--- config.mk ---
export PLATFORM = ihp-sg13g2
export DESIGN_NAME = quadtree_local_ingress
export DESIGN_NICKNAME = d
export VERILOG_FILES = /design/src/rtl/quadtree_local_ingress_pkg.sv /design/src/rtl/quadtree_local_ingress_credit_fifo.sv /design/src/rtl/quadtree_local_ingress.sv
export SDC_FILE = /design/constraint.sdc
export NUM_CORES = 1
export LEC_CHECK = 0
export BUFFER_PORTS_ARGS = -buffer_cell sg13g2_buf_4
export CAP_MARGIN = 25
export CORE_UTILIZATION = 31
export DETAILED_ROUTE_END_ITERATION = 10
export GPL_TIMING_DRIVEN = 0
export PLACE_DENSITY = 0.48
export SLEW_MARGIN = 10
export SYNTH_ARGS = -nofsm -noshare
export SYNTH_HDL_FRONTEND = slang
export SYNTH_HIERARCHICAL = 1
export SYNTH_SLANG_ARGS = --single-unit
--- constraint.sdc ---
create_clock -name clk -period 7.47 [get_ports clk]
set_clock_uncertainty 0.2 [all_clocks]
set_input_delay 1.494 -clock clk [delete_from_list [all_inputs] [get_ports clk]]
set_output_delay 1.494 -clock clk [all_outputs]
set_load 0.02 [all_outputs]
--- src/rtl/quadtree_local_ingress_pkg.sv ---
// Shared router definitions: packet layout, info codes and route decode helper.
package quadtree_local_ingress_pkg;

  localparam int unsigned RouterWidth     = 36;
  localparam int unsigned RouterFifoDepth = 4;

  // Packet field slices: [35:32] info, [31:16] addr, [15:0] data
  localparam int unsigned InfoMsb = 35;
  localparam int unsigned InfoLsb = 32;
  localparam int unsigned AddrMsb = 31;
  localparam int unsigned AddrLsb = 16;
  localparam int unsigned DataMsb = 15;
  localparam int unsigned DataLsb = 0;

  typedef enum logic [3:0] {
    InfoConfig       = 4'h1,
    InfoCalc         = 4'h2,
    InfoFinBroadcast = 4'h3,
    InfoFinComp      = 4'h4
  } router_info_e;

  // Child-quadrant mask for a head packet; zero means the info code is not routable.
  function automatic logic [3:0] decode_target(logic [3:0] info, logic [1:0] quad);
    logic [3:0] mask;
    mask = 4'b0000;
    case (info)
      InfoConfig:                             mask[quad] = 1'b1;
      InfoCalc, InfoFinBroadcast, InfoFinComp: mask = 4'b1111;
      default:                                mask = 4'b0000;
    endcase
    return mask;
  endfunction

endpackage

--- src/rtl/quadtree_local_ingress_credit_fifo.sv ---
// Circular FIFO with occupancy count and a registered one-cycle credit pulse per pop.
module quadtree_local_ingress_credit_fifo #(
  parameter int unsigned Depth = 4,
  parameter int unsigned Width = 36
) (
  input  logic             clk_i,
  input  logic             rst_i,
  input  logic             push_i,
  input  logic [Width-1:0] wdata_i,
  input  logic             pop_i,
  output logic             full_o,
  output logic             empty_o,
  output logic [Width-1:0] head_o,
  output logic             credit_o
);

  localparam int unsigned PtrW = (Depth > 1) ? $clog2(Depth) : 1;
  localparam int unsigned CntW = $clog2(Depth + 1);

  typedef logic [PtrW-1:0] ptr_t;

  function automatic ptr_t ptr_inc(ptr_t p);
    if (p == ptr_t'(Depth - 1)) return '0;
    return p + ptr_t'(1);
  endfunction

  logic [Width-1:0] mem_q [Depth];
  logic [Width-1:0] mem_d [Depth];
  ptr_t             wr_ptr_q, wr_ptr_d;
  ptr_t             rd_ptr_q, rd_ptr_d;
  logic [CntW-1:0]  count_q, count_d;
  logic             credit_q, credit_d;

  // Next-state for storage, pointers, count and credit pulse
  always_comb begin
    mem_d    = mem_q;
    wr_ptr_d = wr_ptr_q;
    rd_ptr_d = rd_ptr_q;
    count_d  = count_q;
    credit_d = pop_i;
    if (push_i) begin
      mem_d[wr_ptr_q] = wdata_i;
      wr_ptr_d        = ptr_inc(wr_ptr_q);
    end
    if (pop_i) begin
      rd_ptr_d = ptr_inc(rd_ptr_q);
    end
    case ({push_i, pop_i})
      2'b10:   count_d = count_q + CntW'(1);
      2'b01:   count_d = count_q - CntW'(1);
      default: count_d = count_q;
    endcase
  end

  // State registers; reset discards contents without issuing credit
  always_ff @(posedge clk_i or posedge rst_i) begin
    if (rst_i) begin
      for (int i = 0; i < int'(Depth); i++) mem_q[i] <= '0;
      wr_ptr_q <= '0;
      rd_ptr_q <= '0;
      count_q  <= '0;
      credit_q <= 1'b0;
    end else begin
      mem_q    <= mem_d;
      wr_ptr_q <= wr_ptr_d;
      rd_ptr_q <= rd_ptr_d;
      count_q  <= count_d;
      credit_q <= credit_d;
    end
  end

  // Status and head outputs; head reads as zero when empty
  always_comb begin
    empty_o  = (count_q == '0);
    full_o   = (count_q == CntW'(Depth));
    head_o   = empty_o ? '0 : mem_q[rd_ptr_q];
    credit_o = credit_q;
  end

endmodule

--- src/rtl/quadtree_local_ingress.sv ---
// LOCAL-port ingress of the root router: buffers controller packets and fans the head
// packet out to one child (CONFIG) or all four (multicast), returning a credit per retire.
module quadtree_local_ingress
  import quadtree_local_ingress_pkg::*;
#(
  parameter int unsigned DEPTH    = RouterFifoDepth,
  parameter int unsigned QUAD_LSB = 14
) (
  input  logic                   clk,
  input  logic                   rst,
  input  logic                   in_data_valid,
  input  logic [RouterWidth-1:0] in_data,
  output logic                   upstream_credit,
  output logic [3:0]             out_valid,
  output logic [RouterWidth-1:0] out_data,
  input  logic [3:0]             out_ready,
  output logic                   err
);

  logic                   fifo_full;
  logic                   fifo_empty;
  logic [RouterWidth-1:0] head;
  logic                   head_valid;
  logic [15:0]            head_addr;
  logic [3:0]             target;
  logic [3:0]             transfers;
  logic                   push;
  logic                   pop;
  logic                   drop;
  logic                   bad_info;
  logic [3:0]             sent_mask_q, sent_mask_d;
  logic                   err_q, err_d;

  quadtree_local_ingress_credit_fifo #(
    .Depth(DEPTH),
    .Width(RouterWidth)
  ) u_credit_fifo (
    .clk_i    (clk),
    .rst_i    (rst),
    .push_i   (push),
    .wdata_i  (in_data),
    .pop_i    (pop),
    .full_o   (fifo_full),
    .empty_o  (fifo_empty),
    .head_o   (head),
    .credit_o (upstream_credit)
  );

  // Route decode, fan-out handshake, retire and error detection
  always_comb begin
    head_valid = !fifo_empty;
    head_addr  = head[AddrMsb:AddrLsb];
    target     = decode_target(head[InfoMsb:InfoLsb], head_addr[QUAD_LSB +: 2]);
    out_valid  = head_valid ? (target & ~sent_mask_q) : 4'b0000;
    out_data   = head;
    transfers  = out_valid & out_ready;
    // An unroutable head has an empty target, so it retires immediately
    pop        = head_valid && ((sent_mask_q | transfers) == target);
    push       = in_data_valid && (!fifo_full || pop);
    drop       = in_data_valid && fifo_full && !pop;
    bad_info   = head_valid && (target == 4'b0000);
    sent_mask_d = pop ? 4'b0000 : (sent_mask_q | transfers);
    err_d       = err_q | drop | bad_info;
    err         = err_q;
  end

  // Per-packet delivery record and sticky error flag
  always_ff @(posedge clk or posedge rst) begin
    if (rst) begin
      sent_mask_q <= 4'b0000;
      err_q       <= 1'b0;
    end else begin
      sent_mask_q <= sent_mask_d;
      err_q       <= err_d;
    end
  end

endmodule

==> results of run 1 <==
[flip-flops by register name, summed over array words and instances (netlist names)]
signal / flops
u_credit_fifo/mem_q: 144
sent_mask_q: 4
u_credit_fifo/count_q: 3
u_credit_fifo/rd_ptr_q: 2
u_credit_fifo/wr_ptr_q: 2
err: 1
u_credit_fifo/credit_o: 1
[critical path, stage by stage (launching register included)]
cell,delay [ns]
dfrbpq_1,0.18
buf_8,0.08
buf_16,0.07
buf_1,0.39
buf_16,0.19
mux4_1,0.14
nor2b_1,0.32
and2_1,0.19
nor2b_1,0.14
nor2_1,0.05
o21ai_1,0.14
and3_1,0.15
buf_4,0.10
[power by group]
part	internal (uW)	switching, uW
clock	636	288
sequential	1720	147
combinational	1040	704
[cell families after synthesis]
family,count (synthesis),share of synthesized area [%]
multiplexers,182,28.84
flip-flops,157,55.16
buffers and inverters,41,7.638
AND/OR/NAND/NOR,92,5.973
AO/OA/AOI/OAI,21,1.561
XOR/XNOR,8,0.8328
[cells in the mapped netlist]
master	number	share of area (%)
buf_8	7	1.2
a21oi_2	1	0.10
nand3b_1	2	0.18
nand2_1	8	0.42
nand2b_1	1	0.065
and2_1	4	0.26
inv_4	2	0.16
dfrbpq_1	157	55
and3_1	2	0.18
mux2_1	146	19
buf_16	17	5.5
nor3_2	1	0.12
xnor2_1	5	0.52
nor2_2	2	0.16
a21oi_1	8	0.52
or3_2	1	0.10
nor4_1	1	0.078
buf_2	7	0.46
inv_1	8	0.31
mux4_1	36	9.8
nand3_1	3	0.20
nor3_1	4	0.26
nor2_1	14	0.73
xor2_1	3	0.31
o21ai_1	6	0.39
a221oi_1	3	0.31
or2_2	2	0.16
a22oi_1	3	0.23
nor2b_1	46	3.0
nand2_2	1	0.078
[layer usage]
layer   track usage (%)  vias to the layer above
Metal1                -                     2389
Metal5                0                        -
Metal2            14.78                     2201
Metal4                0                        0
Metal3            10.59                       30
[final cells by class]
type                            count  area [um2]
Fill cell                        2628       26890
Sequential cell                   157        7691
Multi-Input combinational cell    303        5187
Timing Repair Buffer              144        1655
Clock buffer                       49        1504
Buffer                             31       999.7
Inverter                           10       65.32
Clock inverter                      3       16.33
[worst max-delay path by stage]
stage | start | to | slack [ns] | depth (start not counted)
final | u_credit_fifo/rd_ptr_q[0] | out_valid[1] | 3.25 | 12
after global routing | u_credit_fifo/rd_ptr_q[0] | u_credit_fifo/mem_q[119] | 3.01 | 22
after global placement | rst | u_credit_fifo/mem_q[95] | 1.93 | 2
after floorplan | rst | u_credit_fifo/count_q[0] | 2.98 | 1
after detailed placement | u_credit_fifo/rd_ptr_q[0] | u_credit_fifo/mem_q[125] | 3.28 | 22
after CTS | u_credit_fifo/rd_ptr_q[0] | out_valid[1] | 3.20 | 12
[per-stage QoR]
stage	std cells	util (%)	setup slack (ns)
after floorplan	501	-	2.979
after global placement	585	34.45	1.926
after detailed placement	645	35.44	3.275
after CTS	697	38.90	3.205
after global routing	697	38.90	3.015
final	697	38.90	3.249
==> flow_summary.yaml, run 1 <==
outcome:
  status: "complete, but fails checks"
  violations: "max-fanout violations"
sta:
  rsz0062_at_grt: "no"
  setup_viol: 0
  relSlewSlack_pct: 79.89
  hold-worst-slack_ns: 0.09696
  max_freq_mhz: 236.9
  final_max_slew_viol_count: 0
  fin_crit_ns: 4.221
  drv_fanout: 1
  hold_viol: 0
  timing.final.crit_share_pct: 56.50
  tightest_slew_ns: 0.5044
  tns_ns: 0
global_routing:
  grt_start_max_net_pins: 17
  grt_pass1_wl_um: 42250
  track_usage_pct: 6.243
  grt_pass1_vias: 5266
  antenna_found_initial: 0
  overflow: 0
clock_tree:
  cts.sinks: 157
  clk_transition_reported_paths_ns: 0.03
  clock_path_buffers: 3
  cts_resized: 0
  cts_tree: "built"
  ctsHoldBuffers: 0
  insertion_delay_ns: 0.37
  htree_levels: 5
  cts_inserted_buffers: 49
  root_buffer: "buf_8"
  postCtsSetupBuffers: 0
drt:
  wl_metal2_um: 14640
  wl_per_cell_um: 40.17
  num_vias: 4620
  drt_iter0_markers: 225
  firstDrtPassIters: 4
  route.metal3.wl_um: 13220
  antenna_left: 0
  detail_route.vias_per_cell: 6.628
  metal4_length_um: 144
  top_layer_used: "Metal4"
  wirelength_um: 28000
  drc: 0
power_and_ir_drop:
  ir_drop_mv: 3.203
  power_density_mw_per_mm2: 265.5
  total_power_uw: 4545
  p_leak_uw: 1.835
floorplan:
  die_w_um: 247.1
  initial_core_util_pct: 31.68
  core_area_mm2: 0.04401
  die_h_um: 247.1
  die-area_mm2: 0.06105
  tap_cells: 0
  io_pins: 85
  rows: 55
synth:
  synth.distinct_cells: 30
  syn_area_per_cell_um2: 27.83
  netlist_instances: 501
  netlist_area_mm2: 0.01394
  ys.warnings.count: 4
  synth-seq-cells: 157
  yosysSeqAreaShare_pct: 55.16
  synth_nets: 544
worst_setup_path:
  r2r_start: "u_credit_fifo/rd_ptr_q[0]"
  r2r_cells: 22
  r2r_setup_slack_ns: 3.33
  end_kind: "output pin"
  cp-start-kind: "flop"
  worstPathRequired_ns: 5.78
  critPathMaxFanout: 8
  path_class: "reg -> out"
  worstReg2RegEnd: "u_credit_fifo/mem_q[98]"
  arrival_ns: 2.53
cells_and_area:
  diodes: 0
  fin_area_mm2: 0.01712
  syn_to_final_growth_pct: 22.77
  final_common_cell: "dfrbpq_1"
  drive_gt1_share_pct: 24.96
  mostFrequentLayoutCells: "dfrbpq_1, mux2_1, buf_4"
  final_nets: 739
placed_design:
  port_buffers: 84
  hpwl_um: 20910
  dpl_cell_area_mm2: 0.01560
  gp_congestion: 0.4725
worst_hold_path:
  hold_path.class: "reg -> reg"
  hold_depth: 1
  min_to: "u_credit_fifo/count_q[2]"
  min_from: "u_credit_fifo/count_q[2]"
job:
  maxCapViolations: 0
Power figures use the tool's default switching activity.
==> inputs of run 2 (changes only) <==
Settings changed: ABC_AREA set to 1.
Clock period 7.47 ns to 3.9 ns, I/O delays scaled along.
==> run 2 against run 1 <==
The run still ends with max-fanout violations unresolved. Wire length increased by 38%. Clock-buffer cell count unchanged. Combinational power increased by 97%. First-iteration DRC count increased by 2.2%. Global-route usage increased by 1.8 points. Core utilization increased by 0.060 points. Register-to-register slack got worse by 3.0 ns. Synthesized cell count increased by 85%. Largest power group is now combinational cells. Highest routed layer unchanged.
==> flow_summary.yaml, run 2 <==
cells_and_area:
  final_common_cell: "nand2_1"
  drive_gt1_share_pct: 19.34
  diodes: 0
  mostFrequentLayoutCells: "nand2_1, dfrbpq_1, o21ai_1"
  fill_cells: 3006
  syn_to_final_growth_pct: 23.51
  stdcell_count: 1158
  reg.largest.list: "u_credit_fifo/mem_q x144, sent_mask_q x4, u_credit_fifo/count_q x3"
  final_nets: 1200
  largest_register_ffs: 144
  utilization_pct: 38.96
  top_register: "u_credit_fifo/mem_q"
power_and_ir_drop:
  total_power_uw: 8651
  p_leak_uw: 1.916
  ir_drop_mv: 9.733
  power_density_mw_per_mm2: 471.9
worst_setup_path:
  critPathMaxFanout: 8
  path_common_cell: "buf_8"
  path_class: "reg -> reg"
  cp-start-kind: "flop"
  critPathBufInv: 13
  max_stage_delay_ns: 0.22
  worstReg2RegEnd: "u_credit_fifo/mem_q[113]"
  r2r_start: "u_credit_fifo/count_q[0]"
  worstPathRequired_ns: 3.93
  r2r_setup_slack_ns: 0.29
  cp_top_family: "buffers and inverters"
  arrival_ns: 3.64
  crit_start: "u_credit_fifo/count_q[0]"
  end_kind: "flop"
  r2r_cells: 27
  critPathSlowestCell: "buf_2"
synth:
  synth_compound_gate_area_share_pct: 13.69
  yosysSeqAreaShare_pct: 51.82
  synth_common_cells: "nand2_1, dfrbpq_1, o21ai_1"
  synth-seq-cells: 157
  synthXorXnorAreaFrac_pct: 0.4889
  synthSimpleGateAreaFrac_pct: 21.86
  netlist_area_mm2: 0.01484
  synth_mux_area_share_pct: 0
  netlist_instances: 928
  synthFlopType: "dfrbpq_1"
  yosysTopAreaCell: "dfrbpq_1"
  yosysTopAreaCellShare_pct: 51.82
  synth_comb_area_leader: "simple AND/OR/NAND/NOR gates"
  synth_nets: 971
  ys.warnings.count: 4
  syn_area_per_cell_um2: 16.00
  netlist_top_cells_area: "dfrbpq_1, nand2_1, o21ai_1"
  synth.distinct_cells: 23
  yosysMostFrequentCell: "nand2_1"
drt:
  drt_iter0_markers: 230
  num_vias: 6877
  wl_per_cell_um: 33.37
  antenna_left: 0
  wirelength_um: 38650
  detail_route.vias_per_cell: 5.939
  firstDrtPassIters: 4
  drc: 0
floorplan:
  tap_cells: 0
  core_area_mm2: 0.04706
  initial_core_util_pct: 31.54
  io_pins: 85
  rows: 57
  die_h_um: 253.8
  die_w_um: 253.8
  die-area_mm2: 0.06442
sta:
  relSlewSlack_pct: 88.20
  tns_ns: 0
  tightest_slew_ns: 0.2960
  drv_fanout: 1
  max_freq_mhz: 276.9
  hold-worst-slack_ns: 0.08369
  fin_crit_ns: 3.611
  timing.final.crit_share_pct: 92.60
  final_max_slew_viol_count: 0
  setup_viol: 0
  hold_viol: 0
outcome:
  status: "complete, but fails checks"
  violations: "max-fanout violations"
worst_hold_path:
  min_to: "u_credit_fifo/mem_q[142]"
  hold_depth: 2
  hold_path.class: "reg -> reg"
  min_from: "u_credit_fifo/mem_q[142]"
global_routing:
  overflow: 0
  track_usage_pct: 8.000
  grt_pass1_vias: 7256
  antenna_found_initial: 0
  grt_pass1_wl_um: 56820
  grt_start_max_net_pins: 17
clock_tree:
  cts_inserted_buffers: 49
  cts.sinks: 157
  clk_transition_reported_paths_ns: 0.03
  cts_tree: "built"
  htree_levels: 5
  root_buffer: "buf_8"
  insertion_delay_ns: 0.37
  clock_path_buffers: 3
placed_design:
  hpwl_um: 29860
  port_buffers: 84
  dp.cells: 1103
  gp_congestion: 0.4834
job:
  maxCapViolations: 0
run 2: area by class of cell:
class	count	area [um2]	share of cell area, %
Buffer	62	1290	7.037
Clock buffer	49	1504	8.205
Clock inverter	3	16.33	0.08907
Inverter	93	513.5	2.801
Multi-Input combinational cell	616	5371	29.30
Sequential cell	157	7691	41.95
Timing Repair Buffer	178	1947	10.62
run 2: worst min-delay path, delay by kind of cell, from the launching register on:
family | cells | cell delay (ns)
flip-flops | 1 | 0.17
AND/OR/NAND/NOR | 1 | 0.04
AO/OA/AOI/OAI | 1 | 0.04
run 2: layer usage:
| layer | vias up | GRT usage [%] | wire length, um |
|---|---|---|---|
| Metal5 | - | 0 | 0 |
| Metal4 | 0 | 0 | 470 |
| Metal3 | 84 | 13.85 | 18570 |
| Metal2 | 3226 | 18.58 | 19600 |
| Metal1 | 3567 | - | - |
run 2: report_power, final:
part	switching, uW	internal [uW]
registers	210	3210
clock network	564	1220
logic	1910	1540
run 2: cell families (layout without fill, tap and decap cells):
| logic type | after synthesis | after routing |
|---|---|---|
| flops | 157 | 157 |
| compound gates | 224 | 224 |
| simple gates | 387 | 387 |
| xor+xnor | 5 | 5 |
| buf+inv | 155 | 385 |
run 2: worst max-delay path by stage:
stage | to | slack [ns] | depth (start not counted)
floorplan | u_credit_fifo/count_q[0] | 0.12 | 1
global placement | u_credit_fifo/mem_q[27] | -1.28 | 2
detailed placement | u_credit_fifo/mem_q[108] | -0.25 | 28
CTS | u_credit_fifo/mem_q[23] | 0.007 | 25
global route | u_credit_fifo/mem_q[60] | -0.001 | 27
finish | u_credit_fifo/mem_q[113] | 0.29 | 27
run 2: per-stage QoR:
| stage | setup WS [ns] | area (um2) |
|---|---|---|
| floorplan | 0.1226 | 14840 |
| global route | -0.0009615 | 18330 |
| CTS | 0.007088 | 18260 |
| finish | 0.2887 | 18330 |
| detailed placement | -0.2499 | 16720 |
| global placement | -1.277 | 16060 |
run 2: timing repair:
| action | 4_1_cts | 5_1_grt |
|---|---|---|
| setup buffers | 0 | 3 |
| endpoints found under the setup margin | 123 | 123 |
| endpoints found under the hold margin | 0 | 0 |
| hold buffers | 0 | 0 |
| resized for setup | 6 | 12 |
| pin swaps | 0 | 1 |
